[src/rtl/z80_bus_pkg.sv]
// ---------------------------------------------------------------------------
// z80_bus_pkg
// Shared definitions for the Z80 bus-cycle sequencer:
//   - machine-cycle command encodings driven by the core on 'cmd'
//   - the T-state enumeration used by the sequencer FSM
//   - small command-classification helpers
// ---------------------------------------------------------------------------
package z80_bus_pkg;

  localparam logic [2:0] CMD_M1   = 3'd0;  // opcode fetch with refresh
  localparam logic [2:0] CMD_MRD  = 3'd1;  // memory read
  localparam logic [2:0] CMD_MWR  = 3'd2;  // memory write
  localparam logic [2:0] CMD_IORD = 3'd3;  // IO read
  localparam logic [2:0] CMD_IOWR = 3'd4;  // IO write

  typedef enum logic [2:0] {
    S_IDLE   = 3'd0,
    S_T1     = 3'd1,
    S_T2     = 3'd2,
    S_TW     = 3'd3,
    S_T3     = 3'd4,
    S_T4     = 3'd5,
    S_BUSACK = 3'd6
  } tstate_e;

  function automatic logic cmd_valid(input logic [2:0] c);
    return (c <= CMD_IOWR);
  endfunction

  function automatic logic cmd_is_io(input logic [2:0] c);
    return (c == CMD_IORD) || (c == CMD_IOWR);
  endfunction

  function automatic logic cmd_is_wr(input logic [2:0] c);
    return (c == CMD_MWR) || (c == CMD_IOWR);
  endfunction

  // Reads that latch rdata at the end of T3 (M1 latches earlier).
  function automatic logic cmd_is_rd(input logic [2:0] c);
    return (c == CMD_MRD) || (c == CMD_IORD);
  endfunction

endpackage

[src/rtl/z80_refresh_ctr.sv]
// ---------------------------------------------------------------------------
// z80_refresh_ctr
// DRAM refresh register R. Bits [6:0] count modulo 128 on each completed
// opcode fetch; bit 7 is never touched by the counter. Also forms the refresh
// address {I, R} driven on A during T3/T4 of an M1 cycle.
// Ports:
//   clk_i        clock (one T-state per edge)
//   rst_i        synchronous active-high reset, loads R_RESET
//   inc_i        advance R[6:0] on this edge
//   i_reg_i      I register (refresh address high byte)
//   rfsh_addr_o  {I, R}
// ---------------------------------------------------------------------------
module z80_refresh_ctr #(
  parameter logic [7:0] R_RESET = 8'h00
) (
  input  logic        clk_i,
  input  logic        rst_i,
  input  logic        inc_i,
  input  logic [7:0]  i_reg_i,
  output logic [15:0] rfsh_addr_o
);

  logic [7:0] r_q;
  logic [7:0] r_d;

  // Next R: low seven bits wrap, bit 7 is carried through unchanged.
  always_comb begin
    r_d = r_q;
    if (inc_i) begin
      r_d = {r_q[7], r_q[6:0] + 7'd1};
    end else begin
      r_d = r_q;
    end
  end

  // R register.
  always_ff @(posedge clk_i) begin
    if (rst_i) begin
      r_q <= R_RESET;
    end else begin
      r_q <= r_d;
    end
  end

  assign rfsh_addr_o = {i_reg_i, r_q};

endmodule

[src/rtl/z80_bus_seq.sv]
// ---------------------------------------------------------------------------
// z80_bus_seq
// T-state accurate Z80 bus-cycle sequencer. Accepts one machine-cycle request
// at a time from the core and produces the pin-level address, data and
// strobe timing, including n_WAIT stretching, M1 refresh and bus handover.
// Every output is a register; each edge computes the values for the T-state
// being entered.
// Ports:
//   CLK, RESET            clock (1 edge = 1 T-state), sync active-high reset
//   req, cmd, addr, wdata core request (cmd: 0 M1, 1 MRD, 2 MWR, 3 IORD, 4 IOWR)
//   i_reg                 I register, refresh high byte
//   done, rdata           completion pulse and read data (held until next done)
//   A, D_in, D_out, D_oe  address bus and split data bus
//   bus_oe                enable for A and the control strobes
//   n_M1..n_RFSH          active-low strobes
//   n_WAIT                active-low wait
//   n_BUSREQ, n_BUSACK    bus request / acknowledge
// Parameters:
//   IO_WAIT     forced TW states after T2 of an IO cycle
//   RESET_ADDR  A value during and after reset
//   R_RESET     reset value of the refresh register R (0 on a real Z80)
// ---------------------------------------------------------------------------
module z80_bus_seq
  import z80_bus_pkg::*;
#(
  parameter int unsigned IO_WAIT    = 1,
  parameter logic [15:0] RESET_ADDR = 16'h0000,
  parameter logic [7:0]  R_RESET    = 8'h00
) (
  input  logic        CLK,
  input  logic        RESET,
  input  logic        req,
  input  logic [2:0]  cmd,
  input  logic [15:0] addr,
  input  logic [7:0]  wdata,
  input  logic [7:0]  i_reg,
  output logic        done,
  output logic [7:0]  rdata,
  output logic [15:0] A,
  input  logic [7:0]  D_in,
  output logic [7:0]  D_out,
  output logic        D_oe,
  output logic        bus_oe,
  output logic        n_M1,
  output logic        n_MREQ,
  output logic        n_IORQ,
  output logic        n_RD,
  output logic        n_WR,
  output logic        n_RFSH,
  input  logic        n_WAIT,
  input  logic        n_BUSREQ,
  output logic        n_BUSACK
);

  // The forced-wait counter holds the number of forced TW states still to go
  // after the current one, so it never needs to represent IO_WAIT itself.
  localparam int unsigned   FW_W    = (IO_WAIT > 32'd1) ? $clog2(IO_WAIT) : 1;
  localparam logic [FW_W-1:0] FW_INIT =
    FW_W'((IO_WAIT > 32'd0) ? (IO_WAIT - 32'd1) : 32'd0);
  localparam logic [FW_W-1:0] FW_ONE  = FW_W'(32'd1);
  localparam logic [FW_W-1:0] FW_ZERO = FW_W'(32'd0);

  tstate_e           state_q;
  logic [2:0]        cmd_q;
  logic [FW_W-1:0]   fw_q;
  logic [FW_W-1:0]   fw_d;
  logic [15:0]       a_q;
  logic [7:0]        d_out_q;
  logic [7:0]        rdata_q;
  logic              d_oe_q;
  logic              bus_oe_q;
  logic              done_q;
  logic              n_m1_q;
  logic              n_mreq_q;
  logic              n_iorq_q;
  logic              n_rd_q;
  logic              n_wr_q;
  logic              n_rfsh_q;
  logic              n_busack_q;

  logic              final_s;
  logic              boundary_s;
  logic              accept_s;
  logic              inc_s;
  logic              enter_t3_s;
  logic [15:0]       rfsh_addr_s;

  z80_refresh_ctr #(
    .R_RESET (R_RESET)
  ) u_rfsh (
    .clk_i       (CLK),
    .rst_i       (RESET),
    .inc_i       (inc_s),
    .i_reg_i     (i_reg),
    .rfsh_addr_o (rfsh_addr_s)
  );

  // Cycle boundary decode: M1 ends in T4, every other cycle ends in T3.
  always_comb begin
    final_s    = (state_q == S_T4) || ((state_q == S_T3) && (cmd_q != CMD_M1));
    boundary_s = final_s || (state_q == S_IDLE);
    accept_s   = req && cmd_valid(cmd);
    inc_s      = (state_q == S_T4);
  end

  // Wait handling out of T2/TW: IO cycles first burn the forced TW states,
  // only then does n_WAIT decide between another TW and T3.
  always_comb begin
    enter_t3_s = 1'b0;
    fw_d       = fw_q;
    case (state_q)
      S_T2: begin
        if (cmd_is_io(cmd_q) && (IO_WAIT != 32'd0)) begin
          fw_d = FW_INIT;
        end else if (n_WAIT) begin
          enter_t3_s = 1'b1;
        end else begin
          enter_t3_s = 1'b0;
        end
      end
      S_TW: begin
        if (fw_q != FW_ZERO) begin
          fw_d = fw_q - FW_ONE;
        end else if (n_WAIT) begin
          enter_t3_s = 1'b1;
        end else begin
          enter_t3_s = 1'b0;
        end
      end
      default: begin
        enter_t3_s = 1'b0;
        fw_d       = fw_q;
      end
    endcase
  end

  // Sequencer FSM with all pin outputs registered.
  always_ff @(posedge CLK) begin
    if (RESET) begin
      state_q    <= S_IDLE;
      cmd_q      <= CMD_M1;
      fw_q       <= FW_ZERO;
      a_q        <= RESET_ADDR;
      d_out_q    <= 8'h00;
      rdata_q    <= 8'h00;
      d_oe_q     <= 1'b0;
      bus_oe_q   <= 1'b1;
      done_q     <= 1'b0;
      n_m1_q     <= 1'b1;
      n_mreq_q   <= 1'b1;
      n_iorq_q   <= 1'b1;
      n_rd_q     <= 1'b1;
      n_wr_q     <= 1'b1;
      n_rfsh_q   <= 1'b1;
      n_busack_q <= 1'b1;
    end else begin
      done_q <= 1'b0;
      fw_q   <= fw_d;
      if (boundary_s) begin
        // Close out the finishing cycle first; a new acceptance below may
        // then override individual strobes for its T1.
        if (final_s) begin
          done_q   <= 1'b1;
          n_m1_q   <= 1'b1;
          n_mreq_q <= 1'b1;
          n_iorq_q <= 1'b1;
          n_rd_q   <= 1'b1;
          n_wr_q   <= 1'b1;
          n_rfsh_q <= 1'b1;
          d_oe_q   <= 1'b0;
          if (cmd_is_rd(cmd_q)) begin
            rdata_q <= D_in;
          end
        end
        // Bus request wins over a pending core request.
        if (!n_BUSREQ) begin
          state_q    <= S_BUSACK;
          n_busack_q <= 1'b0;
          bus_oe_q   <= 1'b0;
          d_oe_q     <= 1'b0;
        end else if (accept_s) begin
          state_q <= S_T1;
          cmd_q   <= cmd;
          a_q     <= addr;
          n_m1_q  <= (cmd != CMD_M1);
          if (cmd_is_wr(cmd)) begin
            d_out_q <= wdata;
            d_oe_q  <= 1'b1;
          end
        end else begin
          state_q <= S_IDLE;
        end
      end else begin
        case (state_q)
          S_T1: begin
            state_q  <= S_T2;
            n_mreq_q <= cmd_is_io(cmd_q);
            n_iorq_q <= !cmd_is_io(cmd_q);
            n_rd_q   <= cmd_is_wr(cmd_q);
            n_wr_q   <= !cmd_is_wr(cmd_q);
          end
          S_T2, S_TW: begin
            if (enter_t3_s) begin
              state_q <= S_T3;
              // M1 latches the opcode here and switches to the refresh phase.
              if (cmd_q == CMD_M1) begin
                rdata_q  <= D_in;
                n_m1_q   <= 1'b1;
                n_rd_q   <= 1'b1;
                n_rfsh_q <= 1'b0;
                a_q      <= rfsh_addr_s;
              end
            end else begin
              state_q <= S_TW;
            end
          end
          // Only an M1 cycle reaches T3 here; others finish at the boundary.
          S_T3: begin
            state_q  <= S_T4;
            n_mreq_q <= 1'b1;
          end
          S_BUSACK: begin
            if (n_BUSREQ) begin
              state_q    <= S_IDLE;
              n_busack_q <= 1'b1;
              bus_oe_q   <= 1'b1;
            end else begin
              state_q <= S_BUSACK;
            end
          end
          default: begin
            state_q <= S_IDLE;
          end
        endcase
      end
    end
  end

  assign done     = done_q;
  assign rdata    = rdata_q;
  assign A        = a_q;
  assign D_out    = d_out_q;
  assign D_oe     = d_oe_q;
  assign bus_oe   = bus_oe_q;
  assign n_M1     = n_m1_q;
  assign n_MREQ   = n_mreq_q;
  assign n_IORQ   = n_iorq_q;
  assign n_RD     = n_rd_q;
  assign n_WR     = n_wr_q;
  assign n_RFSH   = n_rfsh_q;
  assign n_BUSACK = n_busack_q;

endmodule

[config.mk]
export PLATFORM = ihp-sg13g2
export DESIGN_NAME = z80_bus_seq
export DESIGN_NICKNAME = d
export VERILOG_FILES = /design/src/rtl/z80_bus_pkg.sv /design/src/rtl/z80_refresh_ctr.sv /design/src/rtl/z80_bus_seq.sv
export SDC_FILE = /design/constraint.sdc
export NUM_CORES = 1
export LEC_CHECK = 0
export BUFFER_PORTS_ARGS = -buffer_cell sg13g2_buf_2
export CORE_MARGIN = 25
export CORE_UTILIZATION = 57
export DETAILED_ROUTE_END_ITERATION = 7
export GPL_ROUTABILITY_DRIVEN = 1
export GPL_TIMING_DRIVEN = 1
export PLACE_DENSITY = 0.93
export SYNTH_ARGS = -nofsm -noshare
export SYNTH_HDL_FRONTEND = slang
export SYNTH_SLANG_ARGS = --single-unit
[constraint.sdc]
create_clock -name CLK -period 2.9 [get_ports CLK]
set_input_delay 0.58 -clock CLK [delete_from_list [all_inputs] [get_ports CLK]]
set_output_delay 0.58 -clock CLK [all_outputs]
set_load 0.02 [all_outputs]
==> run_results.csv, run 1 <==
group,metric,value,unit
yosys,synthMostInstantiatedCell,"dfrbpq_1",
yosys,yosys.cell_types.count,34,
layout,multi_input_area,2300,um^2
drt,vias,2670,
yosys,ys.flop_type,"dfrbpq_1",
layout,post-route-util,0.723,
drt,wl_metal3,4850,um
yosys,syn_area,5260,um^2
drt,via_per_inst,5.57,
drt,drtAntennaViolNets,0,
grt,grt_max_degree,9,
clock_network,clk_pin_slew,0.05,ns
job,max_cap_viol_count,0,
yosys,synth_compound_area_frac,0.161,
drt,top_layer,"Metal4",
setup_path,cp_max_fo,8,
grt,antenna_found_initial,0,
floorplanning,ios,90,
yosys,synth_seq_cells,54,
power,leakage,0.193,uW
sta,hold_viol,0,
clock_network,cts_root_buffer,"buf_4",
power,ir_drop,3.93,mV
yosys,syn_inst,321,
clock_network,clockBufferDepth,2,
floorplanning,die-width,146,um
sta,clock.fmax,596,MHz
setup_path,cpMaxStageDelayCell,"buf_1",
sta,setup_viol,0,
clock_network,clock_latency,0.23,ns
clock_network,holdBufCountCts,0,
grt,grt_usage,0.0751,
layout,final_layout_size_suffix_gt1_frac,0.217,
grt,grt_pass1_vias,2656,
drt,metal2_length,6560,um
clock_network,ctsHtreeMaxLevel,3,
drt,wl_metal4,285,um
drt,drt-pass1-iter-count,4,
sta,slew_headroom,0.881,
drt,wire_per_inst,24.4,um
clock_network,cts_tree,"built",
yosys,synth-xor-area-share,0.0221,
power,cellPowerDensity,293,nW/um^2
clock_network,cts_buffers,9,
yosys,synth_warnings,1,
floorplanning,taps,0,
yosys,synth_mux_area_frac,0.0314,
drt,drt_wl_total,11700,um
yosys,netlist_top_cells_count,"54 x dfrbpq_1, 38 x nand2_1, 34 x a21oi_1, 27 x o21ai_1, 23 x nor2b_1",
yosys,synth_comb_area_leader,"simple AND/OR/NAND/NOR gates",
layout,seq_area,2650,um^2
placed_design,io_buffers,89,
drt,drcViolationCount,0,
setup_path,critPathCaptureType,"flip-flop",
setup_path,critPathKind,"flip-flop to flip-flop",
floorplanning,dieArea,21300,um^2
yosys,synth.top_cell.area_share,0.503,
drt,drt-initial-drc-count,226,
sta,drv_fanout,0,
yosys,synth_top_cell_by_area,"dfrbpq_1",
sta,tns,0,ns
grt,grt_overflow,0,
layout,final.fill_count,411,
sta,fin_crit,1.68,ns
setup_path,startpoint_type,"flip-flop",
layout,antenna_cells,0,
sta,setup_ws,1.22,ns
yosys,synth_area_leaders,"dfrbpq_1 50%, a21oi_1 5.9%, nand2_1 5.2%",
clock_network,cts_resized,0,
yosys,syn_area_per_cell,16.4,um^2
sta,finalCritPeriodShare,0.578,
layout,area_growth,24.1,%
sta,rsz0062_at_grt,"false",
yosys,synth_simple_gate_area_frac,0.223,
layout,layout.nets,527,
placed_design,gp_congestion,0.540,
placed_design,placed_cell_area,6390,um^2
sta,maxSlewViolCount,0,
placed_design,place_ws,1.03,ns
floorplanning,num_rows,25,
sta,finClkSkew,0.00424,ns
setup_path,worstPathRequired,3.02,ns
setup_path,slowest_delay,0.26,ns
clock_network,clock-sinks,54,
grt,grt_pass1_wl,18100,um
floorplanning,coreArea,9030,um^2
floorplanning,start_util,0.583,
placed_design,hpwl,9600,um
placed_design,dp_cells,468,
layout,finalNonFillerCells,479,
setup_path,worstPathArrival,1.80,ns
hold_path,hold_class,"flip-flop to flip-flop",
yosys,yosysSeqAreaShare,0.503,
setup_path,path_cells,"buf_1, nand3b_1, a221oi_1, inv_1, a221oi_1, buf_1, mux2_1",
status,status,"finished clean",
sta,tightest_slew,0.298,ns
layout,final_area,6530,um^2
clock_network,postCtsSetupBuffers,0,
floorplanning,die_height,146,um
==> report_power, final <==
group	switching (uW)	internal (uW)
logic	292	205
clock network	154	117
registers	37.2	1110
total	483	1430
==> metal layers <==
metal / global-route usage / up-vias
Metal5: 0 / -
Metal4: 0 / 0
Metal3: 0.109 / 71
Metal2: 0.203 / 1197
Metal1: - / 1402
==> stage by stage <==
stage	hold WS, ns	power, uW
2_1_floorplan	0.309	1510
3_3_place_gp	0.283	1630
3_5_place_dp	0.290	1650
4_1_cts	0.307	1920
5_1_grt	0.325	2010
6_report	0.307	1910
==> flip-flops by register name (all words and copies together), names as in the netlist <==
register and cells:
A 16, D_oe 1, D_out 8, cmd_q 3, done 1, n_BUSACK 1
n_IORQ 1, n_M1 1, n_MREQ 1, n_RD 1, n_RFSH 1, n_WR 1
rdata 8, state_q 3, u_rfsh.r_q 7
==> critical path, delay by kind of cell (launching register included) <==
kind | cells | cell delay, ns
buffers and inverters | 3 | 0.52
flip-flops | 1 | 0.25
multiplexers | 1 | 0.21
AND/OR/NAND/NOR | 1 | 0.14
AO/OA/AOI/OAI | 2 | 0.44
==> worst paths after layout <==
check | startpoint | end | slack [ns] | cells past startpoint
max | state_q[1] | rdata[1] | 1.22 | 7
min | A[10] | A[10] | 0.31 | 2
max reg2reg | state_q[1] | rdata[1] | 1.22 | 7
min reg2reg | A[10] | A[10] | 0.31 | 2
==> cells by family (layout without fill, tap and decap cells) <==
kind of cell,Yosys count,count (layout)
simple gates,135,135
xor+xnor,8,8
buf+inv,30,135
mux,9,9
compound gates,84,84
other cells,1,54
flops,54,54
==> area by class of cell <==
cell class | instances | share of cell area
flip-flops and latches | 54 | 0.405
clock buffers | 9 | 0.0200
inverters | 8 | 0.00667
tie cells | 54 | 0.0600
multi-input cells | 236 | 0.353
clock inverters | 2 | 0.00167
repair buffers | 116 | 0.154
==> layout by cell type, fill, tap and decap left out, types with 5 or more instances in the layout <==
master,n
mux2_1,8
tiehi,54
buf_1,27
o21ai_1,27
a21oi_1,34
nand2_1,38
dfrbpq_1,54
a21o_1,16
inv_1,10
buf_2,89
nor2b_1,23
nand3_1,18
nand4_1,5
nor3_1,7
nor2_1,19
buf_4,9
nand2b_1,9
No activity file was read; power rests on OpenSTA's default activity.
==> inputs of run 2 (changes only) <==
--- a/config.mk
+++ b/config.mk
@@ -5,13 +5,14 @@
 export SDC_FILE = /design/constraint.sdc
 export NUM_CORES = 1
 export LEC_CHECK = 0
+export ABC_AREA = 1
 export BUFFER_PORTS_ARGS = -buffer_cell sg13g2_buf_2
 export CORE_MARGIN = 25
-export CORE_UTILIZATION = 57
+export CORE_UTILIZATION = 48
 export DETAILED_ROUTE_END_ITERATION = 7
 export GPL_ROUTABILITY_DRIVEN = 1
 export GPL_TIMING_DRIVEN = 1
-export PLACE_DENSITY = 0.93
+export PLACE_DENSITY = 0.84
 export SYNTH_ARGS = -nofsm -noshare
 export SYNTH_HDL_FRONTEND = slang
 export SYNTH_SLANG_ARGS = --single-unit
==> constraint.sdc (replaced) <==
create_clock -name CLK -period 1.35 [get_ports CLK]
set_input_delay 0.27 -clock CLK [delete_from_list [all_inputs] [get_ports CLK]]
set_output_delay 0.27 -clock CLK [all_outputs]
set_load 0.02 [all_outputs]
==> run 2 against run 1 <==
  * Worst setup slack lost 1.1 ns
  * Sequential share of layout area decreased by 0.97 points
  * Cell area rose by 2.7%
  * First-iteration DRC count down 47%
  * Synthesized cell count rose by 10%
  * Largest power group is now combinational logic
  * Highest routed layer unchanged
==> run_results.csv, run 2 <==
group,metric,value,unit
status,status,"finished clean",
drt,drt-initial-drc-count,120,
yosys,netlist_top_cells_count,"54 x dfrbpq_1, 50 x inv_1, 49 x a21oi_1, 43 x nand2_1, 37 x nor2b_1",
setup_path,worstPathRequired,1.46,ns
sta,finalCritPeriodShare,0.929,
sta,fin_crit,1.25,ns
clock_network,holdBufCountCts,0,
power,p_sw,2150,uW
floorplanning,die-width,153,um
placed_design,place_ws,-0.0740,ns
setup_path,critPathKind,"flip-flop to flip-flop",
floorplanning,coreArea,10100,um^2
setup_path,rr_worst_depth,11,
power,power_frac_comb,0.463,
layout,final.fill_count,572,
setup_path,cp.depth,11,
clock_network,cts_root_buffer,"buf_4",
floorplanning,start_util,0.506,
setup_path,worstPathArrival,1.37,ns
layout,layout.nets,578,
layout,final_layout_size_suffix_gt1_frac,0.258,
layout,post-route-util,0.664,
placed_design,dp_cells,514,
placed_design,gp_congestion,0.554,
setup_path,reg2reg_slack,0.1,ns
layout,seq_area,2650,um^2
setup_path,critPathCaptureType,"flip-flop",
grt,grt_usage,0.0672,
grt,grt_pass1_vias,2810,
setup_path,cpMaxStageDelayCell,"dfrbpq_2",
power,swShare,0.339,
floorplanning,die_height,153,um
layout,final_cell_mix,"97 x buf_2, 54 x tiehi, 50 x dfrbpq_1",
yosys,ys.flop_type,"dfrbpq_1",
clock_network,cts_tree,"built",
layout,final_common_cell,"buf_2",
power,seq_power_share,0.445,
power,cellPowerDensity,945,nW/um^2
drt,wire_per_inst,22.0,um
setup_path,path_buf_inv,2,
sta,slew_headroom,0.922,
sta,tightest_slew,0.195,ns
drt,drt_wl_total,11700,um
sta,setup_viol,0,
layout,finalNonFillerCells,530,
grt,grt_overflow,0,
job,max_cap_viol_count,0,
layout,antenna_cells,0,
sta,worst_hold_slack,0.208,ns
floorplanning,num_rows,26,
power,leakage,0.237,uW
setup_path,critPathLaunch,"cmd_q[2]",
setup_path,path_cells,"nor2_2, nand2_2, nand2_2, nand2_2, nor2b_2, buf_1, nor2b_2, nand2_2, buf_2, o21ai_1, a21oi_1",
floorplanning,ios,90,
power,ir_drop,18.0,mV
yosys,synth_seq_cells,54,
yosys,synthMostInstantiatedCell,"dfrbpq_1",
drt,drt-pass1-iter-count,4,
grt,grt_max_degree,9,
sta,maxSlewViolCount,0,
yosys,syn_area,5110,um^2
yosys,syn_inst,353,
setup_path,cp_common_cell,"nand2_2",
drt,vias,2690,
sta,clock.fmax,798,MHz
sta,setup_ws,0.0965,ns
clock_network,clk_pin_slew,0.05,ns
sta,drv_fanout,0,
layout,multi_input_area,2050,um^2
hold_path,hold_class,"primary input to flip-flop",
yosys,synth_top_cell_by_area,"dfrbpq_1",
layout,largest_reg_flops,16,
clock_network,cts_buffers,9,
yosys,synth_warnings,1,
clock_network,clock_latency,0.24,ns
power,intPower,4190,uW
setup_path,slowest_delay,0.21,ns
drt,via_per_inst,5.08,
yosys,synth_area_leaders,"dfrbpq_1 52%, a21oi_1 8.7%, nor2b_1 6.6%",
drt,drtAntennaViolNets,0,
setup_path,r2r_start,"cmd_q[2]",
yosys,yosysSeqAreaShare,0.517,
clock_network,ctsHtreeMaxLevel,3,
power,total_power,6340,uW
placed_design,hpwl,9630,um
layout,area_growth,31.2,%
yosys,syn_area_per_cell,14.5,um^2
yosys,yosys.cell_types.count,25,
grt,antenna_found_initial,0,
floorplanning,taps,0,
power,power_frac_clock,0.092,
setup_path,cpLargestDelayFamily,"simple AND/OR/NAND/NOR gates",
setup_path,startpoint_type,"flip-flop",
floorplanning,dieArea,23500,um^2
drt,drcViolationCount,0,
clock_network,clock-sinks,54,
grt,grt_pass1_wl,17800,um
setup_path,crit_path_end,"D_out[1]",
placed_design,io_buffers,89,
sta,finClkSkew,0.00532,ns
setup_path,r2r_end,"D_out[1]",
sta,hold_viol,0,
setup_path,cp_max_fo,8,
clock_network,clockBufferDepth,2,
yosys,synth.top_cell.area_share,0.517,
run 2: cell types whose count changed after synthesis, sizes merged, moves of 9 or more:
cell / change
a21oi: +14
nand3: -11
nor3: +13
mux2: -9
nor2b: +16
a21o: -16
inv: +44
run 2: cell families after synthesis:
group           Yosys count  share of synthesized area
compound gates           73                      0.132
buf+inv                  71                     0.0905
flops                    54                      0.517
other cells               1                    0.00142
simple gates            154                      0.259
run 2: power groups by stage:
stage	combinational, uW	clock, uW	sequential (uW)
after global routing	3270	669	2850
after CTS	2750	606	2820
after floorplan	1700	0	2970
after global placement	2600	0	2830
after detailed placement	2690	0	2850
final	2930	583	2820
run 2: worst min-delay path by stage:
stage             startpoint             to  slack, ns  cells past startpoint
2_1_floorplan  u_rfsh.r_q[0]  u_rfsh.r_q[0]       0.26                      2
6_report               RESET          A[14]       0.21                      2
3_5_place_dp        D_out[5]       D_out[5]       0.28                      2
5_1_grt                RESET          A[14]       0.18                      2
3_3_place_gp        D_out[5]       D_out[5]       0.27                      2
4_1_cts                RESET          A[14]       0.20                      2
run 2: metal layers:
| layer | share of wire | up-vias | global-route usage | wire length, um |
|---|---|---|---|---|
| Metal4 | 0.025 | 0 | 0 | 287 |
| Metal1 | - | 1488 | - | - |
| Metal2 | 0.52 | 1155 | 0.165 | 6090 |
| Metal5 | 0 | - | 0 | 0 |
| Metal3 | 0.45 | 47 | 0.110 | 5280 |
run 2: per-stage QoR:
stage               setup TNS, ns  instance area (um^2)
floorplan                       0                  5500
global placement                0                  6420
detailed placement         -0.213                  6420
CTS                             0                  6580
global route             -0.00924                  6710
finish                          0                  6710
run 2: cell type report:
cell class	count	share of cell area
timing repair buffer	132	0.176
clock inverter	2	0.00162
multi-input combinational	227	0.306
inverter	52	0.0435
sequential	54	0.395
tie	54	0.0584
clock buffer	9	0.0195
run 2: timing repair:
item,4_1_cts,5_1_grt
setup endpoints to repair,20,38
endpoints found under the hold margin,0,0
gates resized for setup,5,24
pin swaps,1,4
setup buffers,2,5
==> inputs of run 3 (changes only) <==
--- a/config.mk
+++ b/config.mk
@@ -13,6 +13,7 @@
 export GPL_ROUTABILITY_DRIVEN = 1
 export GPL_TIMING_DRIVEN = 1
 export PLACE_DENSITY = 0.84
+export REMOVE_ABC_BUFFERS = 1
 export SYNTH_ARGS = -nofsm -noshare
 export SYNTH_HDL_FRONTEND = slang
 export SYNTH_SLANG_ARGS = --single-unit
==> run 3 against run 2 <==
  * Non-clock buffer count is 6 higher
  * Cell area up 1.7%
  * Utilization grew 1.1 points
  * Maximum frequency fell by 2.1%
  * Highest routed layer is now Metal5
==> run_results.csv, run 3 (synthesis gave the netlist of run 2 again) <==
group,metric,value,unit
sta,fin_crit,1.28,ns
layout,final_layout_size_suffix_gt1_frac,0.271,
drt,wl_metal4,227,um
drt,drt_wl_total,11500,um
placed_design,placed_cell_area,6480,um^2
clock_network,ctsHtreeMaxLevel,3,
setup_path,startpoint_type,"flip-flop",
layout,antenna_cells,0,
floorplanning,die-width,153,um
sta,tightest_slew,0.254,ns
power,seq_power_share,0.434,
setup_path,worstPathArrival,1.38,ns
sta,drv_fanout,0,
power,cellPowerDensity,953,nW/um^2
placed_design,gp_congestion,0.572,
clock_network,holdBufCountCts,0,
layout,final_area,6820,um^2
sta,slew_headroom,0.899,
layout,area_growth,33.4,%
power,swShare,0.331,
floorplanning,num_rows,26,
setup_path,r2r_end,"A[15]",
power,power_frac_clock,0.088,
setup_path,rr_worst_depth,11,
floorplanning,start_util,0.506,
clock_network,clockBufferDepth,2,
drt,via_per_inst,5.03,
setup_path,reg2reg_slack,0.07,ns
hold_path,worstHoldStart,"RESET",
sta,maxSlewViolCount,0,
clock_network,clock-sinks,54,
setup_path,worstPathRequired,1.45,ns
sta,tns,0,ns
clock_network,clk_pin_slew,0.05,ns
grt,grt_overflow,0,
drt,drt-initial-drc-count,162,
hold_path,hold_depth,2,
floorplanning,taps,0,
clock_network,cts_root_buffer,"buf_4",
grt,grt_usage,0.0652,
floorplanning,coreArea,10100,um^2
power,p_sw,2150,uW
setup_path,critPathKind,"flip-flop to flip-flop",
setup_path,slowest_delay,0.20,ns
sta,setup_viol,0,
sta,finalCritPeriodShare,0.949,
grt,grt_max_degree,9,
grt,grt_pass1_vias,2770,
drt,drt-pass1-iter-count,4,
drt,drcViolationCount,0,
drt,wire_per_inst,21.4,um
drt,drtAntennaViolNets,0,
setup_path,cpMaxStageDelayCell,"dfrbpq_2",
setup_path,critPathCaptureType,"flip-flop",
status,status,"finished clean",
clock_network,cts_tree,"built",
drt,vias,2696,
hold_path,hold_class,"primary input to flip-flop",
setup_path,path_cells,"inv_2, nor2_2, nand2_2, nand2_1, nor2b_2, buf_1, a21oi_2, buf_8, buf_2, a21oi_1, nor3_1",
layout,largest_reg_flops,16,
setup_path,cp_max_fo,6,
power,power_frac_comb,0.479,
placed_design,io_buffers,89,
setup_path,path_buf_inv,4,
layout,final_cell_mix,"102 x buf_2, 54 x tiehi, 51 x inv_1",
power,ir_drop,15.9,mV
layout,final_common_cell,"buf_2",
setup_path,r2r_start,"state_q[0]",
grt,antenna_found_initial,0,
sta,clock.fmax,781,MHz
power,intPower,4350,uW
sta,finClkSkew,0.00290,ns
floorplanning,ios,90,
job,max_cap_viol_count,0,
drt,metal2_length,5860,um
layout,layout.nets,584,
power,leakage,0.239,uW
hold_path,whs_endpoint,"A[12]",
floorplanning,dieArea,23500,um^2
clock_network,cts_buffers,9,
setup_path,cpLargestDelayFamily,"simple AND/OR/NAND/NOR gates",
sta,hold_viol,0,
floorplanning,die_height,153,um
drt,wl_metal3,5360,um
placed_design,hpwl,9580,um
clock_network,clock_latency,0.23,ns
grt,grt_pass1_wl,17300,um
-- run 3: worst max-delay path by stage --
stage                     startpoint        to  slack [ns]  cells after the start
final                     state_q[0]     A[15]        0.07                     11
after global routing      state_q[2]  rdata[6]       -0.02                     11
after CTS                   cmd_q[2]     A[15]       0.001                     10
after detailed placement  state_q[1]     A[15]       -0.02                     10
after global placement    state_q[1]  rdata[2]       0.001                     10
after floorplan           state_q[2]      A[0]       -0.83                      8
-- run 3: power by group through the flow --
| stage | logic (uW) | registers (uW) | clock network (uW) |
|---|---|---|---|
| finish | 3110 | 2820 | 571 |
| global route | 3440 | 2850 | 659 |
| CTS | 2790 | 2800 | 603 |
| detailed placement | 2740 | 2840 | 0 |
| global placement | 2670 | 2820 | 0 |
| floorplan | 1500 | 2990 | 0 |
-- run 3: timing repair --
item / CTS / global route
endpoints found under the setup margin: 19 / 34
resized for setup: 4 / 32
pin swaps: 0 / 5
setup buffers: 1 / 8
-- run 3: final cells by class --
cell class	instances	area, um^2
multi-input combinational	227	2060
sequential	54	2660
fill	535	3270
inverter	52	288
timing repair buffer	138	1280
clock buffer	9	131
tie	54	392
clock inverter	2	10.9
-- run 3: metrics by stage --
step / total power [uW] / util / hold WS (ns) / worst slack, ns / cells
floorplan: 4490 / - / 0.264 / -0.831 / 387
global placement: 5490 / 0.642 / 0.274 / 0.00128 / 516
detailed placement: 5570 / 0.642 / 0.280 / -0.0201 / 516
CTS: 6200 / 0.658 / 0.218 / 0.00127 / 528
global route: 6950 / 0.676 / 0.208 / -0.0198 / 536
finish: 6500 / 0.676 / 0.226 / 0.0694 / 536
-- run 3: routing by layer --
metal,up-vias,GRT usage,part of all wire
Metal5,-,0,0.0024
Metal3,45,0.110,0.47
Metal2,1153,0.156,0.51
Metal4,3,0,0.020
Metal1,1495,-,-
